<file path="src/rtl/tx_queue_arb.sv">
// Round-robin frame arbiter: moves whole frames from two source FIFO pairs into one shared data/pointer FIFO pair.
// Latency: pointer read 1 cycle after detect, first byte written 5 cycles after detect, pointer written len+5 cycles after detect.
// Backpressure: a frame waits in CHECK until the pointer FIFO is not full and the data FIFO has room for the whole frame.
//
// Ports:
//   clk, rstn                        clock, asynchronous active-low reset
//   src_ptr_empty/src_ptr_rd         per-source pointer FIFO status and read strobe
//   src_ptr_dout0/1                  source pointer words {5'b0, len}, valid one cycle after read
//   src_data_rd, src_data_dout0/1    per-source data FIFO read strobe and bytes
//   data_fifo_din/wr/depth           shared data FIFO write port and occupancy
//   ptr_fifo_din/wr/full             shared pointer FIFO write port and full flag
//   grant                            one-hot source currently owning the shared FIFOs
//   drop                             one-cycle pulse when a zero-length frame is discarded
module tx_queue_arb #(
  parameter int DATA_SPACE_MAX = 4095
) (
  input  logic        clk,
  input  logic        rstn,
  input  logic [1:0]  src_ptr_empty,
  output logic [1:0]  src_ptr_rd,
  input  logic [15:0] src_ptr_dout0,
  input  logic [15:0] src_ptr_dout1,
  output logic [1:0]  src_data_rd,
  input  logic [7:0]  src_data_dout0,
  input  logic [7:0]  src_data_dout1,
  output logic [7:0]  data_fifo_din,
  output logic        data_fifo_wr,
  input  logic [11:0] data_fifo_depth,
  output logic [15:0] ptr_fifo_din,
  output logic        ptr_fifo_wr,
  input  logic        ptr_fifo_full,
  output logic [1:0]  grant,
  output logic        drop
);

  typedef enum logic [2:0] {
    IDLE    = 3'd0,
    PTR_RD  = 3'd1,
    PTR_LAT = 3'd2,
    CHECK   = 3'd3,
    COPY    = 3'd4,
    DRAIN   = 3'd5,
    PTR_WR  = 3'd6
  } state_t;

  localparam logic [12:0] SPACE_MAX = 13'(DATA_SPACE_MAX);

  state_t      state_q, state_d;
  logic        sel_q, sel_d;     // granted source index, held for the whole frame
  logic        last_q, last_d;   // source of the most recently finished or dropped frame
  logic [10:0] len_q, len_d;
  logic [10:0] cnt_q, cnt_d;     // remaining source data reads in COPY
  logic        data_wr_q;

  logic [1:0]  sel_onehot;
  logic [10:0] ptr_len;
  logic [12:0] space_sum;
  logic        unused_ptr_bits;

  assign sel_onehot = sel_q ? 2'b10 : 2'b01;
  assign ptr_len    = sel_q ? src_ptr_dout1[10:0] : src_ptr_dout0[10:0];
  // Widened so a nearly full FIFO plus a long frame cannot wrap and look like free space.
  assign space_sum  = {1'b0, data_fifo_depth} + {2'b00, len_q};

  // The upper pointer bits are reserved zeros; length lives in [10:0] only.
  assign unused_ptr_bits = ^{src_ptr_dout0[15:11], src_ptr_dout1[15:11]};

  always_comb begin
    state_d      = state_q;
    sel_d        = sel_q;
    last_d       = last_q;
    len_d        = len_q;
    cnt_d        = cnt_q;
    src_ptr_rd   = 2'b00;
    src_data_rd  = 2'b00;
    ptr_fifo_wr  = 1'b0;
    ptr_fifo_din = 16'h0000;
    drop         = 1'b0;
    grant        = 2'b00;

    case (state_q)
      IDLE: begin
        if (src_ptr_empty != 2'b11) begin
          // Both pending: alternate away from the last winner; otherwise take the only one.
          if (src_ptr_empty == 2'b00) sel_d = ~last_q;
          else                        sel_d = src_ptr_empty[0];
          state_d = PTR_RD;
        end
      end

      PTR_RD: begin
        grant      = sel_onehot;
        src_ptr_rd = sel_onehot;
        state_d    = PTR_LAT;
      end

      PTR_LAT: begin
        grant = sel_onehot;
        len_d = ptr_len;
        if (ptr_len == 11'd0) begin
          drop    = 1'b1;
          last_d  = sel_q;
          state_d = IDLE;
        end else begin
          state_d = CHECK;
        end
      end

      CHECK: begin
        grant = sel_onehot;
        // Space is only checked here: nothing else writes the shared FIFOs during COPY.
        if (!ptr_fifo_full && (space_sum <= SPACE_MAX)) begin
          cnt_d   = len_q;
          state_d = COPY;
        end
      end

      COPY: begin
        grant       = sel_onehot;
        src_data_rd = sel_onehot;
        cnt_d       = cnt_q - 11'd1;
        if (cnt_q == 11'd1) state_d = DRAIN;
      end

      DRAIN: begin
        // Last byte read in COPY is being written this cycle.
        grant   = sel_onehot;
        state_d = PTR_WR;
      end

      PTR_WR: begin
        grant        = sel_onehot;
        ptr_fifo_wr  = 1'b1;
        ptr_fifo_din = {5'b00000, len_q};
        last_d       = sel_q;
        state_d      = IDLE;
      end

      default: state_d = IDLE;
    endcase
  end

  always_ff @(posedge clk or negedge rstn) begin
    if (!rstn) begin
      state_q   <= IDLE;
      sel_q     <= 1'b0;
      last_q    <= 1'b1;   // source 0 wins the first contest after reset
      len_q     <= 11'd0;
      cnt_q     <= 11'd0;
      data_wr_q <= 1'b0;
    end else begin
      state_q   <= state_d;
      sel_q     <= sel_d;
      last_q    <= last_d;
      len_q     <= len_d;
      cnt_q     <= cnt_d;
      data_wr_q <= |src_data_rd;
    end
  end

  // Source bytes arrive one cycle after the read, aligned with the delayed strobe.
  assign data_fifo_wr  = data_wr_q;
  assign data_fifo_din = data_wr_q ? (sel_q ? src_data_dout1 : src_data_dout0) : 8'h00;

endmodule

</file>
<file path="config.mk">
export PLATFORM = ihp-sg13g2
export DESIGN_NAME = tx_queue_arb
export DESIGN_NICKNAME = d
export VERILOG_FILES = /design/src/rtl/tx_queue_arb.sv
export SDC_FILE = /design/constraint.sdc
export NUM_CORES = 1
export LEC_CHECK = 0
export ABC_AREA = 1
export BUFFER_PORTS_ARGS = -buffer_cell sg13g2_buf_2
export CORE_MARGIN = 25
export CORE_UTILIZATION = 54
export CTS_CLUSTER_SIZE = 6
export DETAILED_ROUTE_END_ITERATION = 10
export PLACE_DENSITY = 0.88
export SETUP_SLACK_MARGIN = 0.4
export SYNTH_ARGS = -nofsm -noshare
export SYNTH_HDL_FRONTEND = slang
export SYNTH_SLANG_ARGS = --single-unit
export TNS_END_PERCENT = 100
</file>
<file path="constraint.sdc">
create_clock -name clk -period 2.35 [get_ports clk]
set_clock_uncertainty 0.15 [all_clocks]
set_input_delay 0.3525 -clock clk [delete_from_list [all_inputs] [get_ports clk]]
set_output_delay 0.3525 -clock clk [all_outputs]
set_load 0.05 [all_outputs]
</file>
==> results.cfg, run 1 <==
[outcome]
outcome = complete, no violations

[pwr]
switching_share_pct = 39.87
p_per_area_nw_per_um2 = 520.4
combPwrFrac_pct = 47.2
leakage_nw = 149.1
switchingPower_w = 0.0009505
finalPower_w = 0.002384
pwr-share-clk_pct = 7.3
vdd_drop_max_v = 0.005804
p_int_w = 0.001433
seqPwrFrac_pct = 45.5

[sta]
fmaxAchievable_ghz = 0.5419
drv_fanout = 0
period_needed_ns = 1.845
tightest_slew_ns = 0.2784
rsz0062_at_grt = false
finalHoldViolCount = 0
setup_tns_ns = 0
setup_viol = 0
drv_slew = 0
fin_crit_sh_pct = 78.52
relSlewSlack_pct = 88.90

[place]
gp_congestion = 0.5672
io_buffer_count = 82
dp_cells = 400
hpwl_um = 7646
dpl_cell_area_um2 = 4491

[die]
initial_utilization_pct = 56.84
nWellTaps = 0
coreArea_um2 = 6554
die_h_um = 133.1
rows = 21
die_area_um2 = 17700
die_x_um = 133.1
ios = 98

[final_layout]
drive_above_1_share_pct = 25.12
final_cell_area_um2 = 4581
fillCellCount = 329
multiInputGateArea_um2 = 1961
final_cell_mix = buf_2 (83), nand2_1 (66), o21ai_1 (42), inv_1 (39), nor2_1 (34)
n_antenna_cell = 0
instances_no_fill = 406
num-nets-final = 473
utilization_pct = 69.91
ff_latch_area_um2 = 1372
final_common_cell = buf_2
area_growth_pct = 22.99

[clock_network]
clock_latency_ns = 0.20
hold_buffers = 0
cts_tree = built
root_buffer = buf_4
clk_path_buf_depth = 2
htreeDepth = 2
cts_inserted_buffers = 5
clkSlewWorstSetupHoldPaths_ns = 0.05
cts_sinks = 28

[global_route]
grt_pass1_wl_um = 13810
track_usage_pct = 6.926
grt-ovfl-total = 0
antenna_found_initial = 0
grt_max_degree = 9
first_global_vias = 2174

[synthesis]
yosys_warnings = 1
avgSynthCellArea_um2 = 11.98
yosysUniqueCellTypes = 25
ys_seq_area_share_pct = 36.83
ys_ff_latch = 28
syn_area_um2 = 3725
synth_cells = 311

[detailed_routing]
dr.pass1.iters = 4
vias_per_cell = 5.379
wirelength_um = 8937
drtIter0Drc = 121
routedWlPerCell_um = 22.01
final_antenna_net_count = 0
drc = 0
vias = 2184

[worst_setup_path]
critPathBufInv = 2
endpoint_kind = primary output
cp_common_cell = buf_2
r2r_start = len_q[3]
max_stage_delay_ns = 0.23
crit_chain = buf_2, mux2_1, nor4_1, nand4_1, nor2b_1, buf_2
cp-start-kind = flop
path_depth = 6
r2r-end = cnt_q[7]
crit_type = flop to primary output
cp.required_ns = 1.85
crit_arrival_ns = 1.34
crit_fanout = 8
reg2reg_setup_slack_ns = 0.69
r2r_cells = 16
cp_slowest_cell = dfrbpq_1
timing.critical_path.max_delay_family = simple AND/OR/NAND/NOR gates

[hold_path]
holdCritPathClass = flop to flop
whs_path_depth = 2
hp-start = last_q
min_to = last_q

[flow_run]
drv_cap = 0
-- how the worst max path moves through the flow --
stage,startpoint,end,slack (ns)
6_report,sel_q,drop,0.50
5_1_grt,sel_q,drop,0.37
3_3_place_gp,data_fifo_depth[3],cnt_q[5],0.54
4_1_cts,sel_q,drop,0.40
2_1_floorplan,state_q[2],ptr_fifo_din[0],0.61
3_5_place_dp,data_fifo_depth[3],cnt_q[7],0.50
-- what timing repair did --
action	CTS	global route
setup buffers	0	1
pin swaps	1	1
endpoints found under the setup margin	1	1
gates resized for setup	2	2
-- sequential cells by signal (all words and copies together), names as in the netlist --
signal and flops:
cnt_q 11, last_q 1, sel_q 1, len_q 11
data_fifo_wr 1, state_q 3
-- power groups by stage --
stage | clock (W) | sequential (W) | combinational, W
finish | 0.000173 | 0.00108 | 0.00113
floorplan | 0 | 0.00106 | 0.000865
CTS | 0.000177 | 0.00108 | 0.00112
detailed placement | 0 | 0.00109 | 0.00111
global placement | 0 | 0.00109 | 0.00109
global route | 0.000196 | 0.00111 | 0.00126
-- per-stage QoR --
step | setup slack, ns | hold slack [ns]
CTS | 0.4039 | 0.1459
global route | 0.3737 | 0.1596
global placement | 0.5444 | 0.1286
floorplan | 0.6122 | 0.1158
finish | 0.5048 | 0.1434
detailed placement | 0.4999 | 0.1368
-- final cells by class --
class	instances	area share, %
timing repair buffer	103	19.76
tie	5	0.7921
multi-input combinational	223	42.81
inverter	42	5.109
clock buffer	5	1.584
sequential	28	29.94
-- synth_stat cells, drive strengths merged --
library cell	count	area, µm²
and2	1	9.072
nor2b	7	63.50
dfrbpq	28	1372
nor4	2	21.77
nor2	35	257.6
o21ai	42	381.0
nor3	11	114.3
mux2	7	127.0
tielo	1	7.258
nand2	71	533.4
nand4	2	21.77
a21o	1	12.70
nand2b	4	41.73
inv	42	232.2
buf	17	159.7
a21oi	17	154.2
a22oi	4	43.39
nand3	19	172.4
-- routing by layer --
layer	wire length, µm	up-vias	track usage, %
Metal5	0	-	0
Metal4	234	0	0.07833
Metal3	4169	46	11.64
Metal2	4533	933	16.53
Metal1	-	1205	-
-- cell families after synthesis --
family	Yosys count	share of synthesized area, %
buf+inv	59	10.52
other cells	1	0.1948
compound gates	64	15.88
simple gates	152	33.17
mux	7	3.410
flops	28	36.83
-- worst register-to-register path: stages (launching register included) --
cell      delay [ns]
dfrbpq_1        0.21
nand2_1         0.06
nand2_1         0.06
nor2b_1         0.06
nand2_1         0.05
nand2_1         0.05
nand2_1         0.05
nand2_1         0.04
nand2_1         0.05
nand2_1         0.04
nand2_1         0.06
nand2_1         0.06
nand3_1         0.21
nand2_2         0.14
buf_1           0.15
nand2_1         0.07
nand2_1         0.03
Power figures use the tool's default switching activity.
==> run 2: changes to the inputs <==
--- a/config.mk
+++ b/config.mk
@@ -8,10 +8,10 @@
 export ABC_AREA = 1
 export BUFFER_PORTS_ARGS = -buffer_cell sg13g2_buf_2
 export CORE_MARGIN = 25
-export CORE_UTILIZATION = 54
+export CORE_UTILIZATION = 45
 export CTS_CLUSTER_SIZE = 6
 export DETAILED_ROUTE_END_ITERATION = 10
-export PLACE_DENSITY = 0.88
+export PLACE_DENSITY = 0.78
 export SETUP_SLACK_MARGIN = 0.4
 export SYNTH_ARGS = -nofsm -noshare
 export SYNTH_HDL_FRONTEND = slang
==> constraint.sdc (replaced) <==
create_clock -name clk -period 1.6 [get_ports clk]
set_clock_uncertainty 0.15 [all_clocks]
set_input_delay 0.24 -clock clk [delete_from_list [all_inputs] [get_ports clk]]
set_output_delay 0.24 -clock clk [all_outputs]
set_load 0.05 [all_outputs]
==> run 2 against run 1 <==
  * The flow now finishes with violations (setup timing)
  * Hold slack worse by 0.032 ns
  * Sequential power is 51% higher
  * Global-route usage rose by 0.23 points
  * Worst setup slack worse by 0.60 ns
  * Die area rose by 12%
  * Final area up 30%
  * Non-clock buffer count increased by 49
  * Largest cell class unchanged
  * Highest routed layer unchanged
==> results.cfg, run 2 (same netlist as run 1, synthesis figures left out) <==
[final_layout]
n_antenna_cell = 0
reg.largest.list = cnt_q: 11 flops, len_q: 11 flops, state_q: 3 flops
fillCellCount = 345
area_growth_pct = 60.06
multiInputGateArea_um2 = 2228
utilization_pct = 75.99
final_common_cell = buf_2
ff_latch_area_um2 = 1392
num-nets-final = 522
drive_above_1_share_pct = 44.98
final_cell_mix = buf_2 (67), buf_1 (44), o21ai_1 (42), nand2_1 (39), buf_8 (39)
final_cell_area_um2 = 5962

[clock_network]
clock_latency_ns = 0.20
hold_buffers = 0
cts_tree = built
clkSlewWorstSetupHoldPaths_ns = 0.05
cts_inserted_buffers = 5
root_buffer = buf_4
htreeDepth = 2
clk_path_buf_depth = 2
cts_sinks = 28

[place]
hpwl_um = 8054
gp_congestion = 0.5704
dpl_cell_area_um2 = 4734
io_buffer_count = 82

[global_route]
grt_pass1_wl_um = 15930
grt-ovfl-total = 0
grt_max_degree = 9
antenna_found_initial = 0
first_global_vias = 2411
track_usage_pct = 7.152

[sta]
setup_ws_ns = -0.09112
fmaxAchievable_ghz = 0.5913
drv_slew = 0
rsz0062_at_grt = true
drv_fanout = 0
relSlewSlack_pct = 89.90
period_needed_ns = 1.691
setup_viol = 4
tightest_slew_ns = 0.2533
finalHoldViolCount = 0
worst_hold_slack_ns = 0.1111
fin_crit_sh_pct = 105.7

[detailed_routing]
routedWlPerCell_um = 25.17
drtIter0Drc = 142
drc = 0
vias_per_cell = 5.555
wirelength_um = 11530
vias = 2544
final_antenna_net_count = 0
dr.pass1.iters = 4

[die]
ios = 98
rows = 23
coreArea_um2 = 7845
nWellTaps = 0
initial_utilization_pct = 47.48
die_x_um = 141.0
die_area_um2 = 19880
die_h_um = 141.0

[flow_run]
drv_cap = 0

[worst_setup_path]
reg2reg_setup_slack_ns = -0.09
r2r_start = sel_q
crit_arrival_ns = 1.61
crit_type = flop to flop
cp-start-kind = flop
r2r-end = last_q
endpoint_kind = flop
crit_fanout = 6
r2r_cells = 12
cp.required_ns = 1.52

[outcome]
violations = setup timing
outcome = finished, violations left

[pwr]
vdd_drop_max_v = 0.009370
leakage_nw = 178.7
p_per_area_nw_per_um2 = 773.2

[hold_path]
holdCritPathClass = input pin to flop
min_to = sel_q
whs_path_depth = 3
hp-start = src_ptr_empty[0]
[run 2: metrics by stage]
stage / TNS [ns] / instances / power, W / worst slack, ns
6_report: -0.2775 / 458 / 0.004610 / -0.09112
5_1_grt: -0.8215 / 458 / 0.004859 / -0.1890
4_1_cts: -0.009870 / 447 / 0.004095 / -0.005703
3_5_place_dp: 0 / 407 / 0.003416 / 0.01860
3_3_place_gp: 0 / 407 / 0.003372 / 0.05238
2_1_floorplan: 0 / 315 / 0.002971 / 0.2278
[run 2: layout make-up]
type	count	share of cell area [%]
multi-input cells	223	37.37
clock buffers	8	1.582
tie cells	5	0.6086
inverters	42	4.230
flip-flops and latches	28	23.34
repair buffers	152	32.87
[run 2: worst max-delay path by stage]
stage | from | to | slack [ns] | cells past startpoint
2_1_floorplan | sel_q | drop | 0.23 | 5
3_3_place_gp | data_fifo_depth[3] | cnt_q[0] | 0.05 | 17
3_5_place_dp | data_fifo_depth[1] | cnt_q[0] | 0.02 | 17
4_1_cts | sel_q | drop | -0.006 | 6
5_1_grt | sel_q | last_q | -0.19 | 12
6_report | sel_q | last_q | -0.09 | 12
[run 2: critical path, stage by stage, from the launching register on]
cell	delay [ns]
dfrbpq_2	0.24
buf_8	0.10
mux2_1	0.18
nor4_2	0.17
nand4_1	0.12
buf_2	0.11
buf_1	0.07
buf_1	0.06
buf_1	0.06
buf_2	0.08
nand2_2	0.03
nand3_1	0.09
o21ai_1	0.09
[run 2: routing by layer]
metal	part of all wire, %	track usage (%)	routed length (µm)	up-vias
Metal1	-	-	-	1314
Metal2	54	18.28	6245	1137
Metal3	42	11.15	4823	93
Metal4	4.0	0	461	0
Metal5	0	0	0	-
[run 2: power by group]
part           internal, W  switching [W]
Combinational      0.00124        0.00145
Sequential         0.00142       0.000201
Clock             0.000137       0.000154
Total              0.00280        0.00181
[run 2: repair_timing]
item	CTS	global route
pin swaps	15	19
gates resized for setup	61	73
setup buffers	32	11
setup endpoints to repair	44	51
==> run 3: changes to the inputs <==
--- a/config.mk
+++ b/config.mk
@@ -8,10 +8,11 @@
 export ABC_AREA = 1
 export BUFFER_PORTS_ARGS = -buffer_cell sg13g2_buf_2
 export CORE_MARGIN = 25
-export CORE_UTILIZATION = 45
+export CORE_UTILIZATION = 46
+export CTS_BUF_LIST = sg13g2_buf_2
 export CTS_CLUSTER_SIZE = 6
 export DETAILED_ROUTE_END_ITERATION = 10
-export PLACE_DENSITY = 0.78
+export PLACE_DENSITY = 0.79
 export SETUP_SLACK_MARGIN = 0.4
 export SYNTH_ARGS = -nofsm -noshare
 export SYNTH_HDL_FRONTEND = slang
==> run 3 against run 2 <==
  * The flow still finishes with violations (setup timing)
  * Final area is 1.7% lower
  * Wire length is 1.5% lower
  * Power is 2.8% lower
  * Sequential cell count stayed put
  * Worst setup slack worse by 0.045 ns
  * First-iteration DRC count is 19% higher
  * Non-clock buffer count is 10 lower
  * Die area is 1.4% lower
  * Register-to-register slack worse by 0.04 ns
  * Maximum frequency is 2.6% lower
  * Global-route usage is 0.18 points higher
  * Largest cell class unchanged
  * Highest routed layer is now Metal5
==> results.cfg, run 3 (same netlist as run 1, synthesis figures left out) <==
[outcome]
outcome = finished, violations left
violations = setup timing

[clock_network]
cts_inserted_buffers = 5
root_buffer = buf_2
cts_tree = built
clk_path_buf_depth = 2
cts_sinks = 28
clock_latency_ns = 0.22
clkSlewWorstSetupHoldPaths_ns = 0.10
htreeDepth = 2

[sta]
worst_hold_slack_ns = 0.09827
drv_fanout = 0
fin_crit_sh_pct = 108.5
tightest_slew_ns = 0.2372
finalHoldViolCount = 0
period_needed_ns = 1.736
setup_tns_ns = -0.3856
rsz0062_at_grt = true
setup_ws_ns = -0.1361
fmaxAchievable_ghz = 0.5760
relSlewSlack_pct = 90.54
setup_viol = 7
drv_slew = 0

[worst_setup_path]
endpoint_kind = flop
cp-start-kind = flop
r2r_cells = 12
cp.required_ns = 1.54
crit_type = flop to flop
crit_chain = mux2_1, nor2_2, nand2_2, nor3_2, nand4_1, buf_1, buf_1, buf_1, buf_2, nand2_2, nand3_1, o21ai_1
crit_arrival_ns = 1.67
cp_common_cell = buf_1
r2r_start = sel_q
crit_fanout = 6
max_stage_delay_ns = 0.26
reg2reg_setup_slack_ns = -0.14
cp_slowest_cell = dfrbpq_2
r2r-end = last_q

[die]
ios = 98
die_h_um = 140.0
coreArea_um2 = 7762
initial_utilization_pct = 47.99
die_area_um2 = 19600
rows = 23
nWellTaps = 0
die_x_um = 140.0

[place]
io_buffer_count = 82
hpwl_um = 7984
dpl_cell_area_um2 = 4736
gp_congestion = 0.5886
dp_cells = 407
dp_slack_ns = 0.009906

[detailed_routing]
drtIter0Drc = 169
wirelength_um = 11350
dr.pass1.iters = 4
final_antenna_net_count = 0
drc = 0
vias_per_cell = 5.589
vias = 2504
routedWlPerCell_um = 25.34

[global_route]
antenna_found_initial = 0
track_usage_pct = 7.334
grt-ovfl-total = 0
first_global_vias = 2380
grt_pass1_wl_um = 16000
grt_max_degree = 9

[pwr]
leakage_nw = 182.9
vdd_drop_max_v = 0.008742
p_per_area_nw_per_um2 = 765.0

[final_layout]
final_cell_mix = buf_2 (68), o21ai_1 (42), nand2_2 (40), buf_8 (39), buf_1 (36)
num-nets-final = 512
reg.largest.list = cnt_q: 11 flops, len_q: 11 flops, state_q: 3 flops
final_common_cell = buf_2
final_cell_area_um2 = 5861
n_antenna_cell = 0
area_growth_pct = 57.33
drive_above_1_share_pct = 47.10
instances_no_fill = 448

[flow_run]
drv_cap = 0

[hold_path]
holdCritPathClass = input pin to asynchronous set/reset pin
-- run 3: changes by cell type in the layout (fill, tap and decap cells not counted), sizes merged --
cell / before / now
buf: 160 / 150
-- run 3: how the worst max path moves through the flow --
stage	endpoint	from
floorplan	drop	sel_q
global placement	cnt_q[10]	data_fifo_depth[3]
detailed placement	cnt_q[10]	data_fifo_depth[3]
CTS	drop	sel_q
global route	last_q	sel_q
finish	last_q	sel_q
-- run 3: what timing repair did --
item                                    in CTS  in global routing
hold buffers                                 0                  0
resized for setup                           94                 47
setup buffers                               23                 10
pin swaps                                   27                 11
endpoints found under the setup margin      50                 49
-- run 3: cell type report --
class / count / area (µm²)
inverters: 42 / 252.2
flip-flops and latches: 28 / 1390
fillers: 326 / 1901
tie cells: 5 / 36.29
clock buffers: 8 / 72.58
multi-input cells: 223 / 2252
repair buffers: 142 / 1858
-- run 3: metrics by stage --
stage | total power (W) | util (%)
finish | 0.004483 | 75.50
detailed placement | 0.003422 | 61.01
global route | 0.004735 | 75.50
floorplan | 0.002971 | -
CTS | 0.004119 | 71.65
global placement | 0.003377 | 61.01
-- run 3: worst max-delay path: cells and delay by family (launching register included) --
family	cells	cell delay, ns
AO/OA/AOI/OAI	1	0.10
buffers and inverters	4	0.31
flip-flops	1	0.26
multiplexers	1	0.21
AND/OR/NAND/NOR	6	0.57
-- run 3: power breakdown --
part           internal, W  switching, W
sequential         0.00141      0.000199
combinational      0.00120       0.00142
clock            0.0000986      0.000152
total              0.00271       0.00177
-- run 3: layer usage --
| metal | GRT usage (%) | up-vias | wire [µm] |
|---|---|---|---|
| Metal3 | 11.69 | 90 | 4893 |
| Metal1 | - | 1286 | - |
| Metal2 | 18.04 | 1126 | 5967 |
| Metal4 | 0.3783 | 2 | 487 |
| Metal5 | 0 | - | 3 |
